<file path="src/rtl/cpu_sequencer.sv">
`default_nettype none
// ============================================================================
// Module   : cpu_sequencer
// Brief    : Instruction-phase generator with run/stop/single-step debug
//            control, PC breakpoint, HALT detection and a saturating
//            retired-instruction counter. Drives the control decoder phase
//            and the datapath clock-enable.
// Revision : 1.0 - initial release
// ============================================================================
module cpu_sequencer #(
    parameter int AWIDTH       = 5,
    parameter int CNTW         = 16,
    parameter int RUN_ON_RESET = 1
) (
    input  logic              clk,
    input  logic              rst,
    input  logic              halt,
    input  logic [AWIDTH-1:0] pc_addr,
    input  logic              run_req,
    input  logic              stop_req,
    input  logic              step_req,
    input  logic              bp_en,
    input  logic [AWIDTH-1:0] bp_addr,
    output logic [2:0]        phase,
    output logic              cpu_en,
    output logic              running,
    output logic              halted,
    output logic              bp_hit,
    output logic [CNTW-1:0]   instr_count
);

    localparam logic [1:0]      c_S_IDLE    = 2'd0;
    localparam logic [1:0]      c_S_RUN     = 2'd1;
    localparam logic [1:0]      c_S_STEP    = 2'd2;
    localparam logic [1:0]      c_S_HALTED  = 2'd3;

    localparam logic [2:0]      c_PH_FIRST  = 3'd0;
    localparam logic [2:0]      c_PH_SKIP   = 3'd1;
    localparam logic [2:0]      c_PH_HALT   = 3'd4;
    localparam logic [2:0]      c_PH_LAST   = 3'd7;

    localparam logic [CNTW-1:0] c_CNT_MAX   = {CNTW{1'b1}};

    logic [1:0]      r_state;
    logic [2:0]      r_phase;
    logic            r_halted;
    logic            r_bp_hit;
    logic [CNTW-1:0] r_count;
    logic            r_stop_pend;
    logic            r_bp_skip;
    logic            r_boot;      // high for the first clock after reset release

    logic            w_active;
    logic            w_halt_take;
    logic            w_bp_take;

    // Datapath is enabled only while an instruction is actually executing
    assign w_active    = (r_state == c_S_RUN) || (r_state == c_S_STEP);

    // HALT is only meaningful in the decode phase of an executing instruction
    assign w_halt_take = w_active && halt && (r_phase == c_PH_HALT);

    // Breakpoint fires before the instruction at bp_addr starts, unless we are
    // resuming from that very breakpoint
    assign w_bp_take   = w_active && bp_en && (r_phase == c_PH_FIRST) &&
                         (pc_addr == bp_addr) && !r_bp_skip;

    // Sequencer state, phase counter, sticky flags and retired-instruction count
    always_ff @(posedge clk or posedge rst) begin
        if (rst) begin
            r_state     <= c_S_IDLE;
            r_phase     <= 3'd0;
            r_halted    <= 1'b0;
            r_bp_hit    <= 1'b0;
            r_count     <= '0;
            r_stop_pend <= 1'b0;
            r_bp_skip   <= 1'b0;
            r_boot      <= 1'b1;
        end else begin
            r_boot <= 1'b0;
            case (r_state)
                c_S_IDLE: begin
                    r_phase <= 3'd0;
                    if ((r_boot && (RUN_ON_RESET != 0)) || run_req) begin
                        r_state     <= c_S_RUN;
                        r_bp_hit    <= 1'b0;
                        r_stop_pend <= 1'b0;
                        r_bp_skip   <= r_bp_hit;
                    end else if (step_req) begin
                        r_state     <= c_S_STEP;
                        r_bp_hit    <= 1'b0;
                        r_stop_pend <= 1'b0;
                        r_bp_skip   <= r_bp_hit;
                    end
                end

                c_S_HALTED: begin
                    r_phase <= 3'd0;
                    if (run_req) begin
                        r_state  <= c_S_RUN;
                        r_halted <= 1'b0;
                    end else if (step_req) begin
                        r_state  <= c_S_STEP;
                        r_halted <= 1'b0;
                    end
                end

                c_S_RUN, c_S_STEP: begin
                    if (w_halt_take) begin
                        // HALT outranks stop, breakpoint and step completion
                        r_state     <= c_S_HALTED;
                        r_halted    <= 1'b1;
                        r_phase     <= 3'd0;
                        r_stop_pend <= 1'b0;
                    end else if (w_bp_take) begin
                        // Stop without advancing; the instruction is not run
                        r_state     <= c_S_IDLE;
                        r_bp_hit    <= 1'b1;
                        r_phase     <= 3'd0;
                        r_stop_pend <= 1'b0;
                    end else begin
                        r_phase <= r_phase + 3'd1;
                        if (r_phase == c_PH_SKIP) begin
                            r_bp_skip <= 1'b0;
                        end
                        if ((r_state == c_S_RUN) && stop_req) begin
                            r_stop_pend <= 1'b1;
                        end
                        if (r_phase == c_PH_LAST) begin
                            if (r_count != c_CNT_MAX) begin
                                r_count <= r_count + CNTW'(1);
                            end
                            if ((r_state == c_S_STEP) || r_stop_pend) begin
                                r_state     <= c_S_IDLE;
                                r_stop_pend <= 1'b0;
                                r_phase     <= 3'd0;
                            end
                        end
                    end
                end

                default: begin
                    r_state <= c_S_IDLE;
                    r_phase <= 3'd0;
                end
            endcase
        end
    end

    assign phase       = r_phase;
    assign cpu_en      = w_active;
    assign running     = w_active;
    assign halted      = r_halted;
    assign bp_hit      = r_bp_hit;
    assign instr_count = r_count;

endmodule
`default_nettype wire
</file>
<file path="config.mk">
export PLATFORM = asap7
export DESIGN_NAME = cpu_sequencer
export DESIGN_NICKNAME = d
export VERILOG_FILES = /design/src/rtl/cpu_sequencer.sv
export SDC_FILE = /design/constraint.sdc
export NUM_CORES = 1
export LEC_CHECK = 0
export ABC_AREA = 1
export BUFFER_PORTS_ARGS = -buffer_cell BUFx4_ASAP7_75t_R
export CAP_MARGIN = 0
export CORE_MARGIN = 0.5
export CORE_UTILIZATION = 55
export CORNER = BC
export DETAILED_ROUTE_END_ITERATION = 8
export GPL_TIMING_DRIVEN = 0
export PLACE_DENSITY = 0.8
export SLEW_MARGIN = 20
export SYNTH_ARGS = -nofsm -noshare
export SYNTH_HDL_FRONTEND = slang
export SYNTH_SLANG_ARGS = --single-unit
export TNS_END_PERCENT = 30
</file>
<file path="constraint.sdc">
# times in ps, capacitances in fF
create_clock -name clk -period 316 [get_ports clk]
set_input_delay 63.2 -clock clk [delete_from_list [all_inputs] [get_ports clk]]
set_output_delay 63.2 -clock clk [all_outputs]
set_load 0.5 [all_outputs]
</file>
Word level (Yosys, flattened, before mapping)
Cells that the tools add are included.

Bits in registers: 26. Input port bits: 17. Output and inout port bits: 23.

Add/subtract/negate cells: 2. Eq/ne operators: 17. Multiplexer cells: 33. Bitwise logic cells: 2. Reduce and logical (&&, ||, !) cells: 23.

Operators by type and width (number): $add 16x1->16 const B (1); $mux 1 (16); $ne 16x16->1 const B (1); $mux 2 (7); $mux 3 (4); $ne 2x2->1 const B (5); $reduce_and 5->1 (2); $ne 4x4->1 const B (2); $pmux 1 s2 (4); $logic_and 1x1->1 (7); $eq 3x3->1 const B (2); $ne 3x3->1 const B (2); $pmux 2 s3 (1); $pmux 3 s2 (1); $eq 5x5->1 (1); $eq 2x2->1 const B (2); $reduce_and 2->1 (2); $reduce_and 4->1 (1); $reduce_bool 2->1 (2); $reduce_or 2->1 (2); $add 3x1->3 const B (1); $eq 3x1->1 const B (1); $logic_not 3->1 (1); $logic_or 1x1->1 (3); other kinds (5) (6).

Depth between registers and ports, before layout
Gate-level depths: netlist of run 1.

Depth after elaboration: 9. Gate-level depth with buffers: 8.

Least setup slack after synthesis of run 1
Ideal clock, no wire load.

Path type: reg-to-output. From: reg r_state[0]. To: out running. Arrival time: 146.0 ps. Data required time: 252.8 ps. Slack: 106.8 ps. Cell stages (with the launch flop): 6. Cells stage by stage: DFFASRHQNx1 > BUFx4f > XNOR2x2 > INVx4 > BUFx4f > BUFx2.

Longest elaborated chain between the ends: 2.

RTL lines: start, declared (line 44) `logic [1:0] r_state;`; start signal, assigned (line 71) `r_state <= c_S_IDLE;`; start signal, assigned (line 85) `r_state <= c_S_RUN;`; start signal, assigned (line 90) `r_state <= c_S_STEP;`; $eq 2x1->1 / $eq 2x2->1 (equally long branches) (line 58) `assign w_active = (r_state == c_S_RUN) || (r_state == c_S_STEP);`; $logic_or 1x1->1 (*) (line 58); end, declared (line 26) `output logic running,`.

Every way passes the cells marked *; elsewhere a longest branch is shown, timed or not.

Worst setup path in the final report of run 1
Same ends and word-level chain as after synthesis.

==> flow_metrics.env, run 1 <==
export IMPL_status="completed"
export IMPL_fin_util=0.714
export IMPL_ioPinCount=40
export IMPL_grt_max_degree=27
export IMPL_fin_crit_ps=281
export IMPL_initialDrtViolationCount=26
export IMPL_internal_power_mw=0.279
export IMPL_grt_pass1_vias=1837
export IMPL_dr_pass1_iters=2
export IMPL_maxSlewHeadroom=0.470
export IMPL_routed_wl_um=450
export IMPL_ctsResizeCount=0
export IMPL_critPathKind="flop to primary output"
export IMPL_worst_slack_ps=35.4
export IMPL_synth_top_area_frac=0.336
export IMPL_power_density_nw_per_um2=13900
export IMPL_rsz0062_at_grt="no"
export IMPL_overflow=0
export IMPL_crit_start="r_state[0]"
export IMPL_regArea_um2=9.86
export IMPL_fin_crit_sh=0.888
export IMPL_slew_viol_final=0
export IMPL_clock_latency_ps=37
export IMPL_place_inst=333
export IMPL_ys_async_sr_fraction=1.00
export IMPL_synth_ff_type="DFFASRHQNx1"
export IMPL_dr_max_layer_used="M5"
export IMPL_combPwrFrac=0.604
export IMPL_die_w_um=8.30
export IMPL_wl_per_cell_um=1.34
export IMPL_area_growth_synth_to_final_pct=23.8
export IMPL_cap_violations=0
export IMPL_clock_sinks=26
export IMPL_rows=26
export IMPL_place_hpwl_um=364
export IMPL_r2r_start="instr_count[4]"
export IMPL_drc=0
export IMPL_via_per_inst=5.66
export IMPL_track_usage=0.0878
export IMPL_wl_m2_um=185
export IMPL_yosysSeqAreaShare=0.336
export IMPL_required_ps=253
export IMPL_synth_area_top_cells="DFFASRHQNx1 34%, NAND2x1 8.4%, NOR2x1 7.5%"
export IMPL_ys_warn_count=1
export IMPL_cp_end_kind="primary output"
export IMPL_cts_htree_levels=1
export IMPL_whs_ps=40.2
export IMPL_place_ws_ps=80.3
export IMPL_hold_path_class="flop to flop"
export IMPL_synth_most_common_cell="INVx1"
export IMPL_p_leak_nw=19.2
export IMPL_cts_root_buffer="BUFx2"
export IMPL_multi_input_comb_area_um2=16.6
export IMPL_final_nets=303
export IMPL_tightest_slew_ps=170
export IMPL_synth_cells=217
export IMPL_clock_skew_ps=3.20
export IMPL_yosysTopAreaCell="DFFASRHQNx1"
export IMPL_gp_congestion=0.525
export IMPL_p_seq_frac=0.267
export IMPL_yosys_top_cells_count="33 x INVx1, 28 x NAND2x1, 26 x DFFASRHQNx1"
export IMPL_num_antenna_cells=0
export IMPL_avgSynthCellArea_um2=0.135
export IMPL_cts_tree="built"
export IMPL_path_clk_slew_ps=31
export IMPL_setup_viol=0
export IMPL_startpoint_type="flop"
export IMPL_synth_distinct_cells=31
export IMPL_numCtsBuffers=3
export IMPL_wl_m3_um=208
export IMPL_switching_power_mw=0.224
export IMPL_io_buffers=39
export IMPL_instances_no_fill=337
export IMPL_die_h_um=8.30
export IMPL_cts_hold_buffers=0
export IMPL_via_count=1906
export IMPL_core_area_um2=50.8
export IMPL_vdd_ir_drop_max_uv=4360
export IMPL_final_fill_count=292
export IMPL_drive_gt1_frac=0.295
export IMPL_grt_pass1_wl_um=767
export IMPL_die_area_um2=68.9
export IMPL_swShare=0.445
export IMPL_route_m4_wl_um=35
export IMPL_crit_arrival_ps=217
export IMPL_syn_area_um2=29.3
export IMPL_fin_tns_setup_ps=0
export IMPL_clock_path_buffers=2
export IMPL_ys_ff_latch=26
export IMPL_final_antenna_net_count=0
export IMPL_initial_core_util=0.577
export IMPL_max_freq_mhz=3560
export IMPL_p_clk_frac=0.129
export IMPL_worst_r2r_setup_slack_ps=108
export IMPL_min_from="r_bp_skip"
export IMPL_hold_viol_final=0
export IMPL_cts_setup_buffers=0
export IMPL_crit_fanout=11
-- critical path: stages (launching register included) --
cell and delay [ps]:
DFFASRHQNx1 45, BUFx4f 18, XNOR2x2 37, INVx4 18, BUFx4f 25, BUFx2 17, BUFx4 16
-- power groups by stage --
stage               sequential [mW]  combinational [mW]  clock, mW
CTS                           0.135               0.306     0.0664
finish                        0.135               0.305     0.0649
detailed placement            0.138               0.305          0
global route                  0.136               0.318     0.0696
floorplan                     0.136               0.235          0
global placement              0.138               0.303          0
-- worst paths after layout --
check	to	depth (start not counted)
max reg2reg	instr_count[7]	7
max	running	6
max in group asynchronous	r_boot	2
min in group asynchronous	instr_count[15]	2
min reg2reg	r_bp_skip	1
min	r_bp_skip	1
-- cells in the final DEF, fill, tap and decap left out, drive strengths merged --
cell / synthesis / routed
XOR2: 13 / 13
DFFASRHQN: 26 / 26
OA22: 1 / 1
AOI21: 14 / 14
OR3: 1 / 1
NOR2: 28 / 28
NAND2: 34 / 34
AOI22: 1 / 1
NOR3: 4 / 4
BUF: 7 / 50
INV: 38 / 38
XNOR2: 5 / 5
AND4: 4 / 4
TIEHI: 1 / 26
AND2: 4 / 4
AND3: 6 / 6
AO21: 4 / 4
OA21: 1 / 1
TIELO: 1 / 1
OAI21: 15 / 15
NAND3: 9 / 9
-- sequential cells by signal, summed over array words and instances (netlist names) --
| signal | flops |
|---|---|
| bp_hit | 1 |
| r_state | 2 |
| halted | 1 |
| r_bp_skip | 1 |
| r_boot | 1 |
| instr_count | 16 |
| r_stop_pend | 1 |
| phase | 3 |
-- kinds of logic after synthesis --
family	share of synthesized area
other	0.00299
XOR/XNOR	0.101
AND/OR/NAND/NOR	0.325
buffers and inverters	0.0935
flip-flops	0.336
AO/OA/AOI/OAI	0.141
-- area by class of cell --
cell class	count	area share
Buffer	7	0.0261
Clock buffer	4	0.0108
Inverter	38	0.0494
Multi-Input combinational cell	144	0.458
Sequential cell	26	0.272
Tap cell	52	0.0418
Tie cell	27	0.0325
Timing Repair Buffer	39	0.110
-- metrics by stage --
stage / cell area, um^2 / power (mW)
6_report: 36.3 / 0.504
5_1_grt: 36.3 / 0.524
4_1_cts: 36.3 / 0.506
3_5_place_dp: 35.9 / 0.442
3_3_place_gp: 35.9 / 0.441
2_1_floorplan: 30.4 / 0.371
-- layer usage --
layer,GRT usage,vias to the layer above
M3,0.164,98
M7,0,-
M1,-,770
M5,0.0333,0
M4,0.0147,26
M6,0,0
M2,0.219,1012
(Power assumes the default switching activity.)
==> run 2, diff against run 1 <==
Settings changed: CELL_PAD_IN_SITES_DETAIL_PLACEMENT from default to 0, CELL_PAD_IN_SITES_GLOBAL_PLACEMENT from default to 1, CORE_UTILIZATION 55 to 48, PLACE_DENSITY 0.8 to default, PLACE_DENSITY_LB_ADDON from default to 0.1.
Clock period 316 ps to 354 ps, I/O delays scaled along.
==> run 2 against run 1 <==
Die area is 13% higher. Sequential power shrank 11%. Via count increased by 0.94%. Core utilization down 9.1 points. Non-clock buffer count unchanged. Final cell count is 1.2% higher. Clock power is 7.4% lower. Combinational power fell by 10%. Sequential cell count unchanged. Highest routed layer unchanged.
==> flow_metrics.env, run 2 (synthesis results as in run 1) <==
export IMPL_track_usage=0.0809
export IMPL_initialDrtViolationCount=29
export IMPL_maxSlewHeadroom=0.481
export IMPL_tightest_slew_ps=166
export IMPL_crit_start="r_state[0]"
export IMPL_max_freq_mhz=3430
export IMPL_fin_util=0.624
export IMPL_whs_ps=38.7
export IMPL_rows=28
export IMPL_wl_m2_um=205
export IMPL_slew_viol_final=0
export IMPL_startpoint_type="flop"
export IMPL_initial_core_util=0.502
export IMPL_clock_skew_ps=3.43
export IMPL_place_hpwl_um=372
export IMPL_largest_reg_flops=16
export IMPL_power_mw=0.454
export IMPL_instances_no_fill=341
export IMPL_grt_pass1_vias=1843
export IMPL_gp_congestion=0.526
export IMPL_cts_hold_buffers=0
export IMPL_num_antenna_cells=0
export IMPL_hold_path_class="flop to flop"
export IMPL_routed_wl_um=472
export IMPL_final_nets=303
export IMPL_rsz0062_at_grt="no"
export IMPL_core_area_um2=58.4
export IMPL_grt_pass1_wl_um=800
export IMPL_die_w_um=8.81
export IMPL_fin_tns_setup_ps=0
export IMPL_setup_viol=0
export IMPL_cts_root_buffer="BUFx2"
export IMPL_r2r_cells=7
export IMPL_ctsResizeCount=0
export IMPL_cts_setup_buffers=0
export IMPL_power_density_nw_per_um2=12500
export IMPL_required_ps=283
export IMPL_crit_arrival_ps=221
export IMPL_numCtsBuffers=3
export IMPL_die_area_um2=77.7
export IMPL_fin_crit_ps=292
export IMPL_fin_crit_sh=0.824
export IMPL_min_from="r_bp_skip"
export IMPL_via_count=1924
export IMPL_drc=0
export IMPL_cap_violations=0
export IMPL_wl_per_cell_um=1.38
export IMPL_r2r_start="instr_count[4]"
export IMPL_io_buffers=39
export IMPL_clock_latency_ps=39
export IMPL_wl_m3_um=224
export IMPL_via_per_inst=5.64
export IMPL_hold_depth=1
export IMPL_clock_sinks=26
export IMPL_drive_gt1_frac=0.295
export IMPL_critPathKind="flop to primary output"
export IMPL_worstReg2RegEnd="instr_count[7]"
export IMPL_final_antenna_net_count=0
export IMPL_grt_max_degree=27
export IMPL_clock_path_buffers=2
export IMPL_die_h_um=8.81
export IMPL_hold_end="r_bp_skip"
export IMPL_vdd_ir_drop_max_uv=4090
export IMPL_place_inst=337
export IMPL_final_common_cell="BUFx4"
export IMPL_route_m4_wl_um=24
export IMPL_status="completed"
export IMPL_crit_fanout=11
export IMPL_dr_pass1_iters=2
export IMPL_overflow=0
export IMPL_area_growth_synth_to_final_pct=24.2
export IMPL_path_clk_slew_ps=33
export IMPL_worst_r2r_setup_slack_ps=144
export IMPL_ioPinCount=40
export IMPL_hold_viol_final=0
export IMPL_cts_tree="built"
export IMPL_cts_htree_levels=1
export IMPL_p_leak_nw=19.2
export IMPL_cp_end_kind="primary output"
export IMPL_final_cell_mix="39 x BUFx4, 33 x INVx1, 28 x NAND2x1, 26 x DFFASRHQNx1, 26 x TIEHIx1"
run 2: cell type report:
type                    instances  area (um^2)
plain buffers                   7        0.948
fillers                       339         22.0
tie cells                      27         1.18
inverters                      38         1.79
repair buffers                 39         3.98
multi-input cells             144         16.6
well taps                      56         1.63
clock buffers                   4        0.394
flip-flops and latches         26         9.86
run 2: worst max path at each step:
| stage | slack [ps] | end | cells after the start |
|---|---|---|---|
| global route | 57 | running | 6 |
| CTS | 63 | running | 6 |
| detailed placement | 109 | running | 6 |
| global placement | 110 | running | 6 |
| floorplan | 137 | running | 5 |
| finish | 62 | running | 6 |
run 2: stage by stage:
step	worst slack [ps]	area, um^2
finish	62.3	36.4
floorplan	137	30.4
CTS	63.0	36.4
global placement	110	36.0
detailed placement	109	36.0
global route	56.9	36.4
run 2: power by group:
group	internal (mW)	switching [mW]
registers	0.104	0.0166
logic	0.121	0.152
clock network	0.0244	0.0356
run 2: metal layers:
layer | GRT usage | part of all wire
M2 | 0.209 | 0.43
M3 | 0.148 | 0.47
M4 | 0.0123 | 0.051
M5 | 0.0279 | 0.038
M6 | 0 | 0
M7 | 0 | 0
run 2: worst max-delay path, stage by stage, from the launching register on:
cell and delay [ps]:
DFFASRHQNx1 46, BUFx4f 18, XNOR2x2 37, INVx4 19, BUFx4f 25, BUFx2 17, BUFx4 16
